This run uses the ASAP7 PDK with modified .lib files. The gates' delay, capacitance and power values were changed, so the results differ from those of the original ASAP7. The other PDK files (.lef, .gds, wire RC) are unchanged.

[src/rtl/exc_sched.sv]
// Exception/interrupt scheduler ahead of CP0: picks the event committed this
// cycle, drives CP0 exccode/pc/in_delay, then holds off while the pipeline refills.
module exc_sched #(
  parameter int              INT_W    = 6,
  parameter int              EXC_W    = 5,
  parameter int              HOLDOFF  = 2,
  parameter logic [EXC_W-1:0] EXC_NONE = 5'h10,
  parameter logic [EXC_W-1:0] EXC_INT  = 5'h00
) (
  input  logic             cpu_clk_50M,
  input  logic             cpu_rst,
  input  logic [INT_W-1:0] int_raw,
  input  logic [31:0]      status_i,
  input  logic             mem_valid,
  input  logic [31:0]      mem_pc,
  input  logic             mem_in_delay,
  input  logic [EXC_W-1:0] mem_exccode,
  output logic [EXC_W-1:0] exccode_o,
  output logic [31:0]      pc_o,
  output logic             in_delay_o,
  output logic [INT_W-1:0] int_o,
  output logic             busy_o
);

  localparam int CNT_W = $clog2((HOLDOFF > 1) ? HOLDOFF : 2);

  typedef enum logic {S_IDLE, S_HOLD} state_t;

  state_t           r_state;
  logic [CNT_W-1:0] r_cnt;
  logic [INT_W-1:0] r_sync1, r_sync2;

  logic             w_int_pend;
  logic             w_idle;
  logic             w_take;
  logic [EXC_W-1:0] w_code;

  always_ff @(posedge cpu_clk_50M) begin
    if (cpu_rst) begin
      r_sync1 <= '0;
      r_sync2 <= '0;
    end else begin
      r_sync1 <= int_raw;
      r_sync2 <= r_sync1;
    end
  end

  assign w_int_pend = status_i[0] & ~status_i[1] & (|(r_sync2 & status_i[10 +: INT_W]));
  assign w_idle     = (r_state == S_IDLE) & ~cpu_rst;

  // Interrupts need a real victim PC, so bubbles never commit anything.
  always_comb begin
    w_code = EXC_NONE;
    if (w_idle && mem_valid) begin
      if (w_int_pend)                    w_code = EXC_INT;
      else if (mem_exccode != EXC_NONE)  w_code = mem_exccode;
    end
  end

  assign w_take     = (w_code != EXC_NONE);
  assign exccode_o  = w_code;
  assign pc_o       = w_take ? mem_pc : 32'h0;
  assign in_delay_o = w_take & mem_in_delay;
  assign int_o      = cpu_rst ? '0 : r_sync2;
  assign busy_o     = (r_state == S_HOLD) & ~cpu_rst;

  always_ff @(posedge cpu_clk_50M) begin
    if (cpu_rst) begin
      r_state <= S_IDLE;
      r_cnt   <= '0;
    end else begin
      case (r_state)
        S_IDLE: if (w_take) begin
          r_state <= S_HOLD;
          r_cnt   <= CNT_W'(HOLDOFF - 1);
        end
        S_HOLD: begin
          if (r_cnt == '0) r_state <= S_IDLE;
          else             r_cnt   <= r_cnt - CNT_W'(1);
        end
        default: r_state <= S_IDLE;
      endcase
    end
  end

endmodule

[config.mk]
export PLATFORM = asap7
export DESIGN_NAME = exc_sched
export DESIGN_NICKNAME = d
export VERILOG_FILES = /design/src/rtl/exc_sched.sv
export SDC_FILE = /design/constraint.sdc
export NUM_CORES = 1
export LEC_CHECK = 0
export BUFFER_PORTS_ARGS = -buffer_cell BUFx2_ASAP7_75t_R
export CORE_ASPECT_RATIO = 0.6
export CORE_UTILIZATION = 29
export CORNER = TC
export DETAILED_ROUTE_END_ITERATION = 12
export GPL_ROUTABILITY_DRIVEN = 0
export PLACE_DENSITY = 0.77
export SLEW_MARGIN = 30
export SYNTH_ARGS = -nofsm -noshare
export SYNTH_HDL_FRONTEND = slang
export SYNTH_SLANG_ARGS = --single-unit
export TC_NLDM_LIB_FILES = /design/modified/asap7sc7p5t_AO_RVT_TT_nldm_211120.lib /design/modified/asap7sc7p5t_INVBUF_RVT_TT_nldm_220122.lib /design/modified/asap7sc7p5t_OA_RVT_TT_nldm_211120.lib /design/modified/asap7sc7p5t_SIMPLE_RVT_TT_nldm_211120.lib /design/modified/asap7sc7p5t_SEQ_RVT_TT_nldm_220123.lib
[constraint.sdc]
# times in ps, capacitances in fF
create_clock -name cpu_clk_50M -period 360 [get_ports cpu_clk_50M]
set_input_delay 36 -clock cpu_clk_50M [delete_from_list [all_inputs] [get_ports cpu_clk_50M]]
set_output_delay 36 -clock cpu_clk_50M [all_outputs]
set_load 2 [all_outputs]
[asap7_excerpts/config.mk]
# Some lines of asap7/config.mk
# The design's config.mk overrides what is set with ?=.
export DONT_USE_CELLS          = *x1p*_ASAP7* *xp*_ASAP7*
export DONT_USE_CELLS          += SDF* ICG*
export PLACE_DENSITY ?= 0.60
export MIN_ROUTING_LAYER       ?= M2
export MIN_CLK_ROUTING_LAYER   ?= M4
export MAX_ROUTING_LAYER       ?= M7
[asap7_excerpts/tech.lef]
# Some lines of asap7/lef/asap7_tech_1x_201209.lef
LAYER M1
  TYPE ROUTING ;
  DIRECTION VERTICAL ;
  PITCH 0.036 ;
  WIDTH 0.018 ;
END M1
LAYER M2
  TYPE ROUTING ;
  DIRECTION HORIZONTAL ;
  WIDTH 0.018 ;
  PITCH 0.045 0.036 ;
END M2
LAYER M3
  TYPE ROUTING ;
  DIRECTION VERTICAL ;
  PITCH 0.036 ;
  WIDTH 0.018 ;
END M3
LAYER M4
  TYPE ROUTING ;
  DIRECTION HORIZONTAL ;
  PITCH 0.048 ;
  WIDTH 0.024 ;
END M4
LAYER M5
  TYPE ROUTING ;
  DIRECTION VERTICAL ;
  PITCH 0.048 ;
  WIDTH 0.024 ;
END M5
LAYER M6
  TYPE ROUTING ;
  DIRECTION HORIZONTAL ;
  PITCH 0.064 ;
  WIDTH 0.032 ;
END M6
LAYER M7
  TYPE ROUTING ;
  DIRECTION VERTICAL ;
  PITCH 0.064 ;
  WIDTH 0.032 ;
  TYPE ROUTING ;
  DIRECTION VERTICAL ;
END M7
# Some lines of asap7/lef/asap7sc7p5t_28_R_1x_220121a.lef
SITE asap7sc7p5t
  CLASS CORE ;
  SIZE 0.054 BY 0.270 ;
END asap7sc7p5t
[asap7_excerpts/setRC.tcl]
# Some lines of asap7/setRC.tcl
# kohm/um and fF/um, for estimates until the routed wires are extracted.
set_layer_rc -layer M2 -resistance 4.62311E-02 -capacitance 1.84542E-01
set_layer_rc -layer M3 -resistance 3.63251E-02 -capacitance 1.53955E-01
set_layer_rc -layer M4 -resistance 2.03083E-02 -capacitance 1.89434E-01
set_layer_rc -layer M5 -resistance 1.93005E-02 -capacitance 1.71593E-01
set_layer_rc -layer M6 -resistance 1.18619E-02 -capacitance 1.76146E-01
set_layer_rc -layer M7 -resistance 1.25311E-02 -capacitance 1.47030E-01
set_wire_rc -signal -resistance 3.23151E-02 -capacitance 1.73323E-01
set_wire_rc -clock -resistance 5.13971E-02 -capacitance 1.44549E-01
[asap7_excerpts/modified/cells.lib]
/* Modified .lib (not the original ASAP7 values) */
/* An excerpt, not the whole library; the values are the modified ones that the flow read. It holds,
   for a selection of cell families, the type with the most instances after synthesis (run 1). Some
   cells of the worst setup path after synthesis (run 1) are included. Delay tables are given for
   some arcs of that path, cut to the rows and columns near its slews and loads. Of an arc's
   conditions, only those that set its delay on the path are kept. Further tables are examples, with
   their first few index points only. Units and nominal conditions, the same in each file, are given
   once. Other cells, attributes and tables are omitted. */
/* /design/modified/asap7sc7p5t_AO_RVT_TT_nldm_211120.lib (modified) */
library (asap7sc7p5t_AO_RVT_TT_nldm_211120) {
  delay_model : table_lookup;
  capacitive_load_unit (1,ff);
  leakage_power_unit : "1pW";
  time_unit : "1ps";
  voltage_unit : "1V";
  nom_voltage : 0.7;
  lu_table_template (delay_template_7x7_x1) {
    variable_1 : input_net_transition;
    variable_2 : total_output_net_capacitance;
  }
  cell (AO22x1_ASAP7_75t_R) {
    area : 0.13122;
    pin (Y) {
      direction : output;
      function : "(A1 * A2) + (B1 * B2)";
      max_capacitance : 46.08;
      timing () {
        related_pin : "B2";
        timing_sense : positive_unate;
        timing_type : combinational;
        when : "(!A1 * A2 * B1)";
        cell_rise (delay_template_7x7_x1) {
          index_1 ("10, 20, 40");
          index_2 ("0.72, 1.44, 2.88");
          values ( \
            "39.1523, 45.7079, 56.7135", \
            "44.6997, 51.0851, 62.3178", \
            "53.8231, 60.3769, 71.7504" \
          );
        }
      }
    }
    pin (A1) {
      direction : input;
      capacitance : 0.31356;
    }
    pin (A2) {
      direction : input;
      capacitance : 0.343204;
    }
    pin (B1) {
      direction : input;
      capacitance : 0.333423;
    }
    pin (B2) {
      direction : input;
      capacitance : 0.355691;
    }
  }
  cell (AO22x2_ASAP7_75t_R) {
    area : 0.1458;
    leakage_power () {
      value : 216.542;
    }
    pin (Y) {
      direction : output;
      function : "(A1 * A2) + (B1 * B2)";
      max_capacitance : 92.16;
    }
    pin (A1) {
      direction : input;
      capacitance : 0.428563;
    }
    pin (A2) {
      direction : input;
      capacitance : 0.46929;
    }
    pin (B1) {
      direction : input;
      capacitance : 0.458732;
    }
    pin (B2) {
      direction : input;
      capacitance : 0.491308;
    }
  }
}
/* /design/modified/asap7sc7p5t_INVBUF_RVT_TT_nldm_220122.lib (modified) */
library (asap7sc7p5t_INVBUF_RVT_TT_nldm_211120) {
  lu_table_template (delay_template_7x7_x1) {
    variable_1 : input_net_transition;
    variable_2 : total_output_net_capacitance;
  }
  cell (BUFx2_ASAP7_75t_R) {
    area : 0.0729;
    leakage_power () {
      value : 160.983;
    }
    pin (Y) {
      direction : output;
      function : "A";
      max_capacitance : 92.16;
      timing () {
        related_pin : "A";
        timing_sense : positive_unate;
        timing_type : combinational;
        cell_rise (delay_template_7x7_x1) {
          index_1 ("20, 40, 80, 160");
          index_2 ("2.88, 5.76");
          values ( \
            "35.9761, 44.4645", \
            "43.7664, 52.3433", \
            "54.2681, 62.9072", \
            "68.3424, 77.1229" \
          );
        }
      }
    }
    pin (A) {
      direction : input;
      capacitance : 0.667849;
    }
  }
  cell (INVx1_ASAP7_75t_R) {
    area : 0.04374;
    leakage_power () {
      value : 81.8541;
    }
    pin (Y) {
      direction : output;
      function : "!A";
      max_capacitance : 46.08;
      timing () {
        related_pin : "A";
        timing_sense : negative_unate;
        timing_type : combinational;
        cell_rise (delay_template_7x7_x1) {
          index_1 ("10, 20, 40, 80");
          index_2 ("0.72, 1.44");
          values ( \
            "15.9198, 21.2571", \
            "21.2156, 27.9415", \
            "28.7125, 37.8784", \
            "38.5834, 51.4656" \
          );
        }
      }
    }
    pin (A) {
      direction : input;
      capacitance : 0.681921;
    }
  }
}
/* /design/modified/asap7sc7p5t_OA_RVT_TT_nldm_211120.lib (modified) */
library (asap7sc7p5t_OA_RVT_TT_nldm_211120) {
  lu_table_template (delay_template_7x7_x1) {
    variable_1 : input_net_transition;
    variable_2 : total_output_net_capacitance;
  }
  cell (OA21x2_ASAP7_75t_R) {
    area : 0.10206;
    pin (Y) {
      direction : output;
      function : "(A1 * B) + (A2 * B)";
      max_capacitance : 92.16;
      timing () {
        related_pin : "A1";
        timing_sense : positive_unate;
        timing_type : combinational;
        cell_rise (delay_template_7x7_x1) {
          index_1 ("20, 40");
          index_2 ("2.88, 5.76");
          values ( \
            "49.8082, 60.6017", \
            "59.3503, 70.1147" \
          );
        }
      }
    }
    pin (A1) {
      direction : input;
      capacitance : 0.510309;
    }
    pin (A2) {
      direction : input;
      capacitance : 0.5381;
    }
    pin (B) {
      direction : input;
      capacitance : 0.526842;
    }
  }
  cell (OA31x2_ASAP7_75t_R) {
    area : 0.2187;
    leakage_power () {
      value : 261.837;
    }
    pin (Y) {
      direction : output;
      function : "(A1 * B1) + (A2 * B1) + (A3 * B1)";
      max_capacitance : 92.16;
      timing () {
        related_pin : "A1";
        timing_sense : positive_unate;
        timing_type : combinational;
        cell_rise (delay_template_7x7_x1) {
          index_1 ("20, 40, 80");
          index_2 ("1.44, 2.88");
          values ( \
            "54.4369, 61.216", \
            "65.4774, 72.2279", \
            "82.5715, 89.4304" \
          );
        }
      }
    }
    pin (A1) {
      direction : input;
      capacitance : 0.811216;
    }
    pin (A2) {
      direction : input;
      capacitance : 0.815412;
    }
    pin (A3) {
      direction : input;
      capacitance : 0.978549;
    }
    pin (B1) {
      direction : input;
      capacitance : 0.461656;
    }
  }
}
/* /design/modified/asap7sc7p5t_SIMPLE_RVT_TT_nldm_211120.lib (modified) */
library (asap7sc7p5t_SIMPLE_RVT_TT_nldm_211120) {
  lu_table_template (delay_template_7x7_x1) {
    variable_1 : input_net_transition;
    variable_2 : total_output_net_capacitance;
  }
  power_lut_template (power_template_7x7_x1) {
    variable_1 : input_transition_time;
    variable_2 : total_output_net_capacitance;
  }
  cell (AND2x2_ASAP7_75t_R) {
    area : 0.08748;
    leakage_power () {
      value : 283.096;
    }
    pin (Y) {
      direction : output;
      function : "(A * B)";
      max_capacitance : 92.16;
      timing () {
        related_pin : "B";
        timing_sense : positive_unate;
        timing_type : combinational;
        cell_rise (delay_template_7x7_x1) {
          index_1 ("40, 80");
          index_2 ("1.44, 2.88");
          values ( \
            "35.0227, 39.4223", \
            "43.1104, 47.5578" \
          );
        }
      }
      internal_power () {
        related_pin : "B";
        rise_power (power_template_7x7_x1) {
          index_1 ("5, 10, 20");
          index_2 ("1.44, 2.88");
          values ( \
            "0.241634, 0.252573", \
            "0.236967, 0.247786", \
            "0.22856, 0.234839" \
          );
        }
      }
    }
    pin (A) {
      direction : input;
      capacitance : 0.521992;
    }
    pin (B) {
      direction : input;
      capacitance : 0.568428;
    }
  }
  cell (NOR2x1_ASAP7_75t_R) {
    area : 0.08748;
    leakage_power () {
      value : 142.789;
    }
    pin (Y) {
      direction : output;
      function : "(!A * !B)";
      max_capacitance : 46.08;
      timing () {
        related_pin : "A";
        timing_sense : negative_unate;
        timing_type : combinational;
        cell_rise (delay_template_7x7_x1) {
          index_1 ("5, 10");
          index_2 ("0.72, 1.44");
          values ( \
            "10.8255, 14.098", \
            "12.5793, 15.8777" \
          );
        }
      }
      internal_power () {
        related_pin : "B";
        rise_power (power_template_7x7_x1) {
          index_1 ("5, 10");
          index_2 ("0.72, 1.44, 2.88");
          values ( \
            "0.39458, 0.402313, 0.40787", \
            "0.38207, 0.393969, 0.39727" \
          );
        }
      }
    }
    pin (A) {
      direction : input;
      capacitance : 0.881197;
    }
    pin (B) {
      direction : input;
      capacitance : 0.895118;
    }
  }
  cell (OR5x1_ASAP7_75t_R) {
    area : 0.11664;
    leakage_power () {
      value : 68.3717;
    }
    pin (Y) {
      direction : output;
      function : "(A) + (B) + (C) + (D) + (E)";
      max_capacitance : 46.08;
      timing () {
        related_pin : "A";
        timing_sense : positive_unate;
        timing_type : combinational;
        cell_rise (delay_template_7x7_x1) {
          index_1 ("5, 10");
          index_2 ("0.72, 1.44");
          values ( \
            "31.2631, 37.3804", \
            "34.5358, 40.6048" \
          );
        }
      }
    }
    pin (A) {
      direction : input;
      capacitance : 0.454662;
    }
    pin (B) {
      direction : input;
      capacitance : 0.413307;
    }
    pin (C) {
      direction : input;
      capacitance : 0.411845;
    }
    pin (D) {
      direction : input;
      capacitance : 0.4124;
    }
    pin (E) {
      direction : input;
      capacitance : 0.445231;
    }
  }
}
/* /design/modified/asap7sc7p5t_SEQ_RVT_TT_nldm_220123.lib (modified) */
library (asap7sc7p5t_SEQ_RVT_TT_nldm_220123) {
  lu_table_template (delay_template_7x7) {
    variable_1 : input_net_transition;
    variable_2 : total_output_net_capacitance;
  }
  power_lut_template (passive_power_template_7x1) {
    variable_1 : input_transition_time;
  }
  cell (DFFHQNx1_ASAP7_75t_R) {
    area : 0.2916;
    leakage_power () {
      value : 261.9;
    }
    pin (QN) {
      direction : output;
      function : "IQN";
      max_capacitance : 46.08;
      timing () {
        related_pin : "CLK";
        timing_sense : non_unate;
        timing_type : rising_edge;
        cell_fall (delay_template_7x7) {
          index_1 ("5, 10");
          index_2 ("0.72, 1.44, 2.88");
          values ( \
            "70.3646, 78.4751, 91.3646", \
            "73.0597, 81.1681, 94.0588" \
          );
        }
      }
    }
    pin (CLK) {
      direction : input;
      capacitance : 0.455747;
      internal_power () {
        when : "(!D * !QN)";
        fall_power (passive_power_template_7x1) {
          index_1 ("5, 10");
          values ( \
            "0.780418, 0.775751" \
          );
        }
      }
    }
    pin (D) {
      direction : input;
      capacitance : 0.536469;
    }
    ff (IQN,IQNN) {
      clocked_on : "CLK";
      next_state : "!D";
    }
  }
}
(results with the modified .lib)
The excerpt's cells in the synthesized netlist (run 1)
{"cell": "AND2x2", "count": 44, "total_area_um2": 3.849}
{"cell": "DFFHQNx1", "count": 14, "total_area_um2": 4.082}
{"cell": "NOR2x1", "count": 14, "total_area_um2": 1.225}
{"cell": "INVx1", "count": 10, "total_area_um2": 0.437}
{"cell": "BUFx2", "count": 4, "total_area_um2": 0.292}
{"cell": "AO22x2", "count": 2, "total_area_um2": 0.292}
{"cell": "OA31x2", "count": 1, "total_area_um2": 0.219}
{"cell": "AO22x1", "count": 1, "total_area_um2": 0.131}
{"cell": "OR5x1", "count": 1, "total_area_um2": 0.117}
{"cell": "OA21x2", "count": 1, "total_area_um2": 0.102}
{"cell": "other types (6)", "count": 6, "total_area_um2": 0.554}
{"cell": "total", "count": 98, "total_area_um2": 11.300}

Slew, load and delay along the worst setup path after synthesis (run 1)
No wires, ideal clock.
{"block": "synth_path_start", "kind": "reg-to-output", "launch_clock_arrival_ps": 0.0}
{"cell": "DFFHQNx1", "pins": "CLK->QN", "edges": "rise->fall", "in_slew_ps": 0.0, "load_fF": 1.56, "cell_delay_ps": 76.9}
{"cell": "INVx1", "pins": "A->Y", "edges": "fall->rise", "in_slew_ps": 40.0, "load_fF": 0.36, "cell_delay_ps": 24.1}
{"cell": "AO22x1", "pins": "B2->Y", "edges": "rise->rise", "in_slew_ps": 26.3, "load_fF": 0.80, "cell_delay_ps": 48.3}
{"cell": "OA31x2", "pins": "A1->Y", "edges": "rise->rise", "in_slew_ps": 23.9, "load_fF": 2.27, "cell_delay_ps": 60.5}
{"cell": "OA21x2", "pins": "A1->Y", "edges": "rise->rise", "in_slew_ps": 29.0, "load_fF": 4.66, "cell_delay_ps": 60.8}
{"cell": "BUFx2", "pins": "A->Y", "edges": "rise->rise", "in_slew_ps": 44.0, "load_fF": 5.68, "cell_delay_ps": 53.2}
{"cell": "AND2x2", "pins": "B->Y", "edges": "rise->rise", "in_slew_ps": 41.1, "load_fF": 2.00, "cell_delay_ps": 37.0}
{"block": "synth_path_end", "arrival_time_ps": 360.7, "t_required_ps": 324.0, "setup_slack_ps": -36.7}

(results with the modified .lib)
==> results.py, run 1 <==
metrics = {
    "cts": {
        "path_clk_slew_ps": 34,
        "cts_made_buffers": 3,
        "cts_sinks": 14,
        "cts_buffer_depth": 2,
        "cts_root_buf": "BUFx2",
        "h-tree-depth": 1,
        "cts_tree": "built",
        "clock_latency_ps": 62,
    },
    "drt": {
        "wl_per_cell_um": 1.45,
        "drt_wl_total_um": 361,
        "drt-pass1-iter-count": 2,
        "wl_m4_um": 53,
        "drt_iter0_markers": 23,
        "m3_length_um": 146,
        "drc": 0,
        "vias": 1215,
        "wl_m2_um": 119,
        "viasPerCell": 4.88,
        "antenna_left": 0,
    },
    "critical_path": {
        "reg2reg_to": "r_cnt$_SDFFE_PP0P_",
        "timing_worst_setup_path_type": "register to output pin",
        "crit_family": "compound AO/OA/AOI/OAI gates",
        "r2r_start": "r_sync2[0]$_SDFF_PP0_",
        "crit_buf_inv": 3,
        "critPathMaxFanout": 14,
        "cp.arrival_ps": 447,
        "cp_slowest_cell": "DFFHQNx1",
        "crit_chain": "INVx1 > AO22x2 > OA31x2 > OA21x2 > BUFx6f > AND2x2 > BUFx3",
        "ff2ff_setup_slack_ps": -61,
        "required_ps": 324,
        "r2r_cells": 7,
        "max_stage_delay_ps": 95,
        "endpoint_kind": "output pin",
        "worstSetupStartpointType": "register",
    },
    "cells_and_area": {
        "num_antenna_cells": 0,
        "final_common_cell": "BUFx2",
        "final_cell_mix": "BUFx2, BUFx3, AND2x2",
        "area_delta_synth_final_pct": 97.3,
        "instances_no_fill": 249,
        "drive_above_1_share_pct": 80.5,
        "fill_cells": 214,
        "stdcell_area_um2": 22.3,
        "area.sequential_um2": 4.08,
        "multi_input_area_um2": 6.63,
        "nets": 295,
    },
    "sta": {
        "period_needed_ps": 483,
        "rsz0062_at_grt": "yes",
        "timing.fmax_ghz": 2.07,
        "final_max_slew_viol_count": 0,
        "finalCritPeriodShare_pct": 134,
        "timing.final.ws_setup_ps": -123,
        "fin_skew_ps": 5.08,
        "hold_viol": 0,
        "relSlewSlack_pct": 80.5,
        "worstMarginPinSlew_ps": 62.4,
        "finalSetupViolCount": 40,
    },
    "synth": {
        "ys_types": 16,
        "syn_area_um2": 11.3,
        "syn-num-nets": 177,
        "synth_seq_area_share_pct": 36.1,
        "yosysWarnings": 1,
        "synthTopCellsByArea": "DFFHQNx1, AND2x2, NOR2x1",
        "ys_ff_latch": 14,
        "synth.avg_cell_area_um2": 0.115,
        "yosys.area.top_type_share_pct": 36.1,
        "yosys.area.top_type": "DFFHQNx1",
        "syn-instance-count": 98,
    },
    "placement": {
        "postPlaceCellArea_um2": 20.3,
        "dp_hpwl_um": 313,
        "dpl.cell_count": 238,
        "port_buffers": 99,
    },
    "floorplan": {
        "io_pins": 124,
        "rows": 17,
        "start_util_pct": 30.8,
        "fp.dieW_um": 10.1,
        "fp.dieH_um": 6.84,
        "core_area_um2": 36.7,
        "die_area_um2": 68.7,
    },
    "global_route": {
        "grt_pass1_vias": 1230,
        "grt_usage_pct": 6.54,
        "grt_pass1_wl_um": 550,
        "grt_max_degree": 15,
        "grt-ovfl-total": 0,
    },
    "pwr": {
        "powerDensity_mw_per_mm2": 6320,
        "ir_drop_mv": 1.89,
        "p_leak_nw": 34.4,
    },
    "run_status": {
        "status": "complete, but fails checks",
        "violations": "negative setup slack",
    },
    "flow_run": {
        "drv_cap": 0,
    },
    "hold_path": {
        "hold_path_depth": 3,
        "hold_path_startpoint": "int_raw[0]",
        "whs_endpoint": "r_sync1[0]$_SDFF_PP0_",
        "hold_class": "input pin to register",
    },
}
[Yosys cell counts]
cell      instances
AND2x2           44
AND3x1            1
AO21x1            1
AO22x1            1
AO22x2            2
BUFx2             4
BUFx3             1
DFFHQNx1         14
INVx1            10
INVx2             1
NOR2x1           14
OA211x2           1
OA21x2            1
OA31x2            1
OAI21x1           1
OR5x1             1
[report_power, final]
group | switching [W] | internal, W | leakage (nW) | total, W
Clock | 0.0000137 | 0.0000151 | 0.423 | 0.0000288
Combinational | 0.0000162 | 0.0000302 | 30.3 | 0.0000464
Sequential | 0.00000114 | 0.0000646 | 3.60 | 0.0000658
[worst max-delay path by stage]
stage,slack (ps),startpoint,end,cells after the start
finish,-123,r_sync2[0]$_SDFF_PP0_,pc_o[23],7
global route,-143,r_sync2[0]$_SDFF_PP0_,pc_o[23],7
detailed placement,-49,r_sync2[0]$_SDFF_PP0_,pc_o[13],7
floorplan,-28,r_sync2[1]$_SDFF_PP0_,pc_o[0],6
CTS,-125,r_sync2[0]$_SDFF_PP0_,pc_o[23],7
global placement,-46,r_sync2[0]$_SDFF_PP0_,pc_o[13],7
[registers in the layout (all words and copies together), names as in the netlist]
| signal | count |
|---|---|
| r_sync1 | 6 |
| r_sync2 | 6 |
| r_cnt | 1 |
| r_state | 1 |
[per-layer routing]
metal	global-route usage (%)	share of wire, %	vias up
M1	-	-	528
M2	12.3	33	515
M3	12.1	40	109
M4	3.96	15	61
M5	4.18	11	2
M6	0	0	0
M7	0	0	-
[stage by stage]
step           hold WS, ps  TNS (ps)  total power, W  setup slack, ps  utilization [%]
3_3_place_gp          64.7     -1440        0.000109            -46.2             55.3
4_1_cts               11.3     -4473        0.000142             -125             60.6
5_1_grt               7.75     -5111        0.000145             -143             60.8
3_5_place_dp          64.7     -1503        0.000109            -48.6             55.3
6_report              12.9     -4379        0.000141             -123             60.8
2_1_floorplan         27.1      -857       0.0000887            -27.7                -
[logic make-up (layout without fill, tap and decap cells)]
group	after synthesis	in the layout	share of synthesized area, %
buffers and inverters	16	133	7.74
AOI/OAI and AO/OA	8	8	9.42
DFF	14	14	36.1
and+or+nand+nor	60	60	46.7
[worst reg2reg max path: stages (launching register included)]
cell and delay [ps]:
DFFHQNx1 93, INVx1 30, AO22x2 50, OA31x2 51, OA21x2 57, BUFx6f 44, BUFx3 34, OA211x2 43
[area by class of cell]
class | instances | share of cell area (%)
multi-input cells | 68 | 29.8
repair buffers | 118 | 43.8
inverters | 11 | 2.22
flip-flops and latches | 14 | 18.3
clock buffers | 4 | 1.50
well taps | 34 | 4.45
[repair_timing]
action / CTS / global route
endpoints found under the setup margin: 40 / 40
pin swaps: 5 / 5
hold endpoints to repair: 6 / 0
setup buffers: 1 / 0
hold buffers: 6 / 0
gates resized for setup: 47 / 1
Note: power is estimated with default switching activity, not from simulation.
==> inputs of run 2 (changes only) <==
clock period = 415 ps   (was 360 ps; I/O delays follow)
(results with the modified .lib)
==> results.py, run 2 (same netlist as run 1, synthesis figures left out) <==
metrics = {
    "run_status": {
        "status": "complete, but fails checks",
        "violations": "negative setup slack",
    },
    "cts": {
        "cts_buffer_depth": 2,
        "cts_made_buffers": 3,
        "cts_tree": "built",
        "clock_latency_ps": 59,
        "cts_root_buf": "BUFx2",
        "cts_sinks": 14,
        "h-tree-depth": 1,
        "path_clk_slew_ps": 30,
    },
    "sta": {
        "finalCritPeriodShare_pct": 116,
        "period_needed_ps": 483,
        "rsz0062_at_grt": "yes",
        "hold_viol": 0,
        "timing.fmax_ghz": 2.07,
        "timing.final.ws_setup_ps": -68.4,
        "relSlewSlack_pct": 80.7,
        "finalSetupViolCount": 37,
        "worstMarginPinSlew_ps": 61.7,
        "fin_skew_ps": 3.85,
        "final_max_slew_viol_count": 0,
    },
    "hold_path": {
        "hold_path_startpoint": "int_raw[1]",
        "hold_path_depth": 3,
        "whs_endpoint": "r_sync1[1]$_SDFF_PP0_",
        "hold_class": "input pin to register",
    },
    "critical_path": {
        "max_stage_delay_ps": 91,
        "ff2ff_setup_slack_ps": 2,
        "r2r_cells": 7,
        "endpoint_kind": "output pin",
        "crit_buf_inv": 3,
        "crit_chain": "INVx1 > AO22x1 > OA31x2 > OA21x2 > BUFx6f > AND2x2 > BUFx3",
        "crit_family": "compound AO/OA/AOI/OAI gates",
        "cp-startpoint": "r_sync2[1]$_SDFF_PP0_",
        "worstSetupStartpointType": "register",
        "required_ps": 374,
        "critPathMaxFanout": 14,
        "r2r_start": "r_sync2[1]$_SDFF_PP0_",
        "cp.arrival_ps": 442,
        "reg2reg_to": "r_cnt$_SDFFE_PP0P_",
        "cp_slowest_cell": "DFFHQNx1",
        "timing_worst_setup_path_type": "register to output pin",
    },
    "floorplan": {
        "start_util_pct": 30.8,
        "fp.dieH_um": 6.84,
        "fp.dieW_um": 10.1,
        "rows": 17,
        "die_area_um2": 68.7,
        "core_area_um2": 36.7,
        "io_pins": 124,
    },
    "global_route": {
        "grt_max_degree": 22,
        "grt_usage_pct": 5.97,
        "grt_pass1_vias": 1183,
        "grt-ovfl-total": 0,
        "grt_pass1_wl_um": 513,
    },
    "pwr": {
        "intPower_w": 0.0000894,
        "powerDensity_mw_per_mm2": 5250,
        "seqPwrFrac_pct": 49.8,
        "clockPowerShare_pct": 16.0,
        "swShare_pct": 22.1,
        "power_switching_w": 0.0000254,
        "p_comb_share_pct": 34.3,
        "p_leak_nw": 33.5,
        "ir_drop_mv": 1.68,
    },
    "placement": {
        "dpl.cell_count": 234,
        "dp_hpwl_um": 301,
        "port_buffers": 99,
        "post-place-ws_ps": 3.17,
    },
    "drt": {
        "vias": 1191,
        "viasPerCell": 4.86,
        "drt-pass1-iter-count": 3,
        "wl_m4_um": 38,
        "drt_iter0_markers": 34,
        "drt_wl_total_um": 345,
        "antenna_left": 0,
        "m3_length_um": 132,
        "wl_m2_um": 132,
        "wl_per_cell_um": 1.41,
        "drc": 0,
    },
    "cells_and_area": {
        "nets": 292,
        "reg_top3": "r_sync1 x6, r_sync2 x6",
        "final_cell_mix": "BUFx2, AND2x2, BUFx3",
        "final_common_cell": "BUFx2",
        "instances_no_fill": 245,
        "num_antenna_cells": 0,
        "area_delta_synth_final_pct": 93.4,
        "drive_above_1_share_pct": 80.1,
    },
    "flow_run": {
        "drv_cap": 0,
    },
}
-- run 2: metal layers --
layer / vias to the layer above / part of all wire, % / GRT usage (%)
M4: 63 / 11 / 2.94
M1: 521 / - / -
M6: 0 / 0 / 0
M3: 105 / 38 / 10.5
M7: - / 0 / 0
M5: 0 / 12 / 4.45
M2: 502 / 38 / 11.9
-- run 2: final cells by class --
type | instances | area, um2
clock buffers | 3 | 0.219
fillers | 211 | 14.8
inverters | 11 | 0.496
multi-input cells | 68 | 6.58
flip-flops and latches | 14 | 4.08
well taps | 34 | 0.991
repair buffers | 115 | 9.49
-- run 2: worst max-delay path by stage --
stage	endpoint	cells after the start
2_1_floorplan	pc_o[0]	6
3_3_place_gp	pc_o[30]	7
4_1_cts	pc_o[16]	7
5_1_grt	pc_o[13]	7
6_report	pc_o[0]	7
3_5_place_dp	pc_o[16]	7
-- run 2: metrics by stage --
step	hold WS (ps)	area, um2	setup TNS (ps)	power, W	utilization, %
6_report	22.6	21.9	-2239	0.000115	59.6
5_1_grt	19.1	21.9	-2885	0.000118	59.6
4_1_cts	21.7	21.0	-2270	0.000113	57.2
3_5_place_dp	70.0	19.9	0	0.0000938	54.4
3_3_place_gp	70.1	19.9	0	0.0000937	54.4
2_1_floorplan	32.6	11.3	0	0.0000767	-
-- run 2: power groups by stage --
stage	Clock, W	Combinational, W	Sequential (W)
finish	0.0000183	0.0000393	0.0000571
floorplan	0	0.0000175	0.0000593
detailed placement	0	0.0000344	0.0000594
CTS	0.0000186	0.0000368	0.0000571
global placement	0	0.0000343	0.0000594
global route	0.0000198	0.0000408	0.0000572
-- run 2: repair_timing --
action | CTS | global route
pin swaps | 5 | 5
gates cloned | 0 | 1
hold buffers | 6 | 0
endpoints found under the hold margin | 6 | 0
setup buffers | 0 | 1
setup endpoints to repair | 38 | 38
gates resized for setup | 21 | 28
-- run 2: worst min-delay path: cells and delay by family --
family	cells	cell delay, ps
buffers and inverters	2	46
and+or+nand+nor	1	22
==> inputs of run 3 (changes only) <==
clock period = 440 ps   (was 415 ps; I/O delays follow)
(results with the modified .lib)
==> results.py, run 3 (same netlist as run 1, synthesis figures left out) <==
metrics = {
    "cts": {
        "cts_sinks": 14,
        "path_clk_slew_ps": 33,
        "clock_latency_ps": 60,
        "cts_root_buf": "BUFx2",
        "cts_buffer_depth": 2,
        "cts_made_buffers": 3,
        "h-tree-depth": 1,
        "cts_tree": "built",
    },
    "floorplan": {
        "core_area_um2": 36.7,
        "start_util_pct": 30.8,
        "io_pins": 124,
        "rows": 17,
        "fp.dieW_um": 10.1,
        "fp.dieH_um": 6.84,
        "die_area_um2": 68.7,
    },
    "cells_and_area": {
        "nets": 288,
        "fill_cells": 200,
        "final_cell_mix": "BUFx2, AND2x2, BUFx3",
        "final_common_cell": "BUFx2",
        "drive_above_1_share_pct": 79.3,
        "instances_no_fill": 242,
        "reg_top3": "r_sync1 x6, r_sync2 x6",
        "area_delta_synth_final_pct": 84.6,
        "num_antenna_cells": 0,
    },
    "global_route": {
        "grt_pass1_vias": 1160,
        "grt_max_degree": 19,
        "grt_usage_pct": 5.93,
        "grt-ovfl-total": 0,
        "grt_pass1_wl_um": 510,
    },
    "run_status": {
        "violations": "negative setup slack",
        "status": "complete, but fails checks",
    },
    "critical_path": {
        "r2r_cells": 7,
        "crit_family": "compound AO/OA/AOI/OAI gates",
        "critPathMaxFanout": 18,
        "r2r_start": "r_sync2[1]$_SDFF_PP0_",
        "cp_slowest_cell": "DFFHQNx1",
        "cp-startpoint": "r_sync2[1]$_SDFF_PP0_",
        "ff2ff_setup_slack_ps": 21,
        "cp.arrival_ps": 451,
        "timing_worst_setup_path_type": "register to output pin",
        "reg2reg_to": "r_cnt$_SDFFE_PP0P_",
        "crit_buf_inv": 3,
        "required_ps": 396,
        "crit_chain": "INVx1 > AO22x1 > OA31x2 > OA21x2 > BUFx6f > AND2x2 > BUFx2",
        "endpoint_kind": "output pin",
        "max_stage_delay_ps": 94,
        "worstSetupStartpointType": "register",
    },
    "drt": {
        "vias": 1166,
        "drt-pass1-iter-count": 2,
        "drc": 0,
        "viasPerCell": 4.82,
        "drt_wl_total_um": 344,
        "wl_per_cell_um": 1.42,
        "antenna_left": 0,
        "drt_iter0_markers": 21,
    },
    "pwr": {
        "clockPowerShare_pct": 21.1,
        "total_power_w": 0.000111,
        "powerDensity_mw_per_mm2": 5340,
        "p_leak_nw": 30.0,
        "power_switching_w": 0.0000244,
        "seqPwrFrac_pct": 48.3,
        "p_comb_share_pct": 30.5,
        "intPower_w": 0.0000870,
        "ir_drop_mv": 1.60,
        "swShare_pct": 21.9,
    },
    "hold_path": {
        "whs_endpoint": "r_sync1[1]$_SDFF_PP0_",
        "hold_path_depth": 3,
        "hold_path_startpoint": "int_raw[1]",
        "hold_class": "input pin to register",
    },
    "placement": {
        "dpl.cell_count": 229,
        "port_buffers": 99,
        "dp_hpwl_um": 304,
    },
    "sta": {
        "final_max_slew_viol_count": 0,
        "timing.final.ws_setup_ps": -55.5,
        "holdWs_ps": 23.3,
        "finalSetupViolCount": 33,
        "relSlewSlack_pct": 80.4,
        "finalCritPeriodShare_pct": 113,
        "timing.fmax_ghz": 2.02,
        "fin_skew_ps": 2.80,
        "worstMarginPinSlew_ps": 62.8,
        "period_needed_ps": 495,
        "hold_viol": 0,
        "rsz0062_at_grt": "yes",
    },
    "flow_run": {
        "drv_cap": 0,
    },
}
[run 3: layer usage]
metal  up-vias  wire, um  share of wire (%)  GRT usage [%]
M1         514         -                  -              -
M2         486       128                 37           11.2
M6           0         0                  0              0
M4          61        37                 11           3.12
M7           -         0                  0              0
M5           0        43                 13           3.64
M3         105       135                 39           11.4
[run 3: power by group through the flow]
stage / Combinational (W) / Sequential (W) / Clock [W]
floorplan: 0.0000165 / 0.0000559 / 0
global placement: 0.0000312 / 0.0000560 / 0
detailed placement: 0.0000314 / 0.0000560 / 0
CTS: 0.0000339 / 0.0000539 / 0.0000240
global route: 0.0000354 / 0.0000539 / 0.0000253
finish: 0.0000340 / 0.0000538 / 0.0000235
[run 3: metrics by stage]
stage	setup TNS [ps]	util [%]	area, um2	worst slack (ps)
after floorplan	0	-	11.3	35.3
after global placement	0	53.0	19.4	13.1
after detailed placement	0	53.0	19.4	11.3
after CTS	-1834	56.6	20.7	-58.7
after global routing	-2290	56.9	20.9	-73.6
final	-1739	56.9	20.9	-55.5
[run 3: repair_timing]
action,4_1_cts,5_1_grt
hold endpoints to repair,6,0
setup endpoints to repair,33,33
gates cloned,1,0
hold buffers,6,0
gates resized for setup,17,3
setup buffers,2,0
pin swaps,1,0
[run 3: tightest hold or removal path, stage by stage]
cell    delay, ps
BUFx2          21
BUFx2          25
AND2x2         22
[run 3: worst max-delay path by stage]
stage	cells after the start	endpoint	slack, ps
after detailed placement	7	pc_o[30]	11
final	7	pc_o[30]	-55
after global routing	7	pc_o[16]	-74
after global placement	7	pc_o[16]	13
after CTS	7	pc_o[30]	-59
after floorplan	6	pc_o[0]	35
[run 3: final cells by class]
class	instances	area (um2)	share of cell area, %
tap	34	0.991	4.75
clock buffer	4	0.335	1.61
multi-input combinational	68	6.40	30.7
timing repair buffer	111	8.56	41.0
sequential	14	4.08	19.6
inverter	11	0.496	2.38
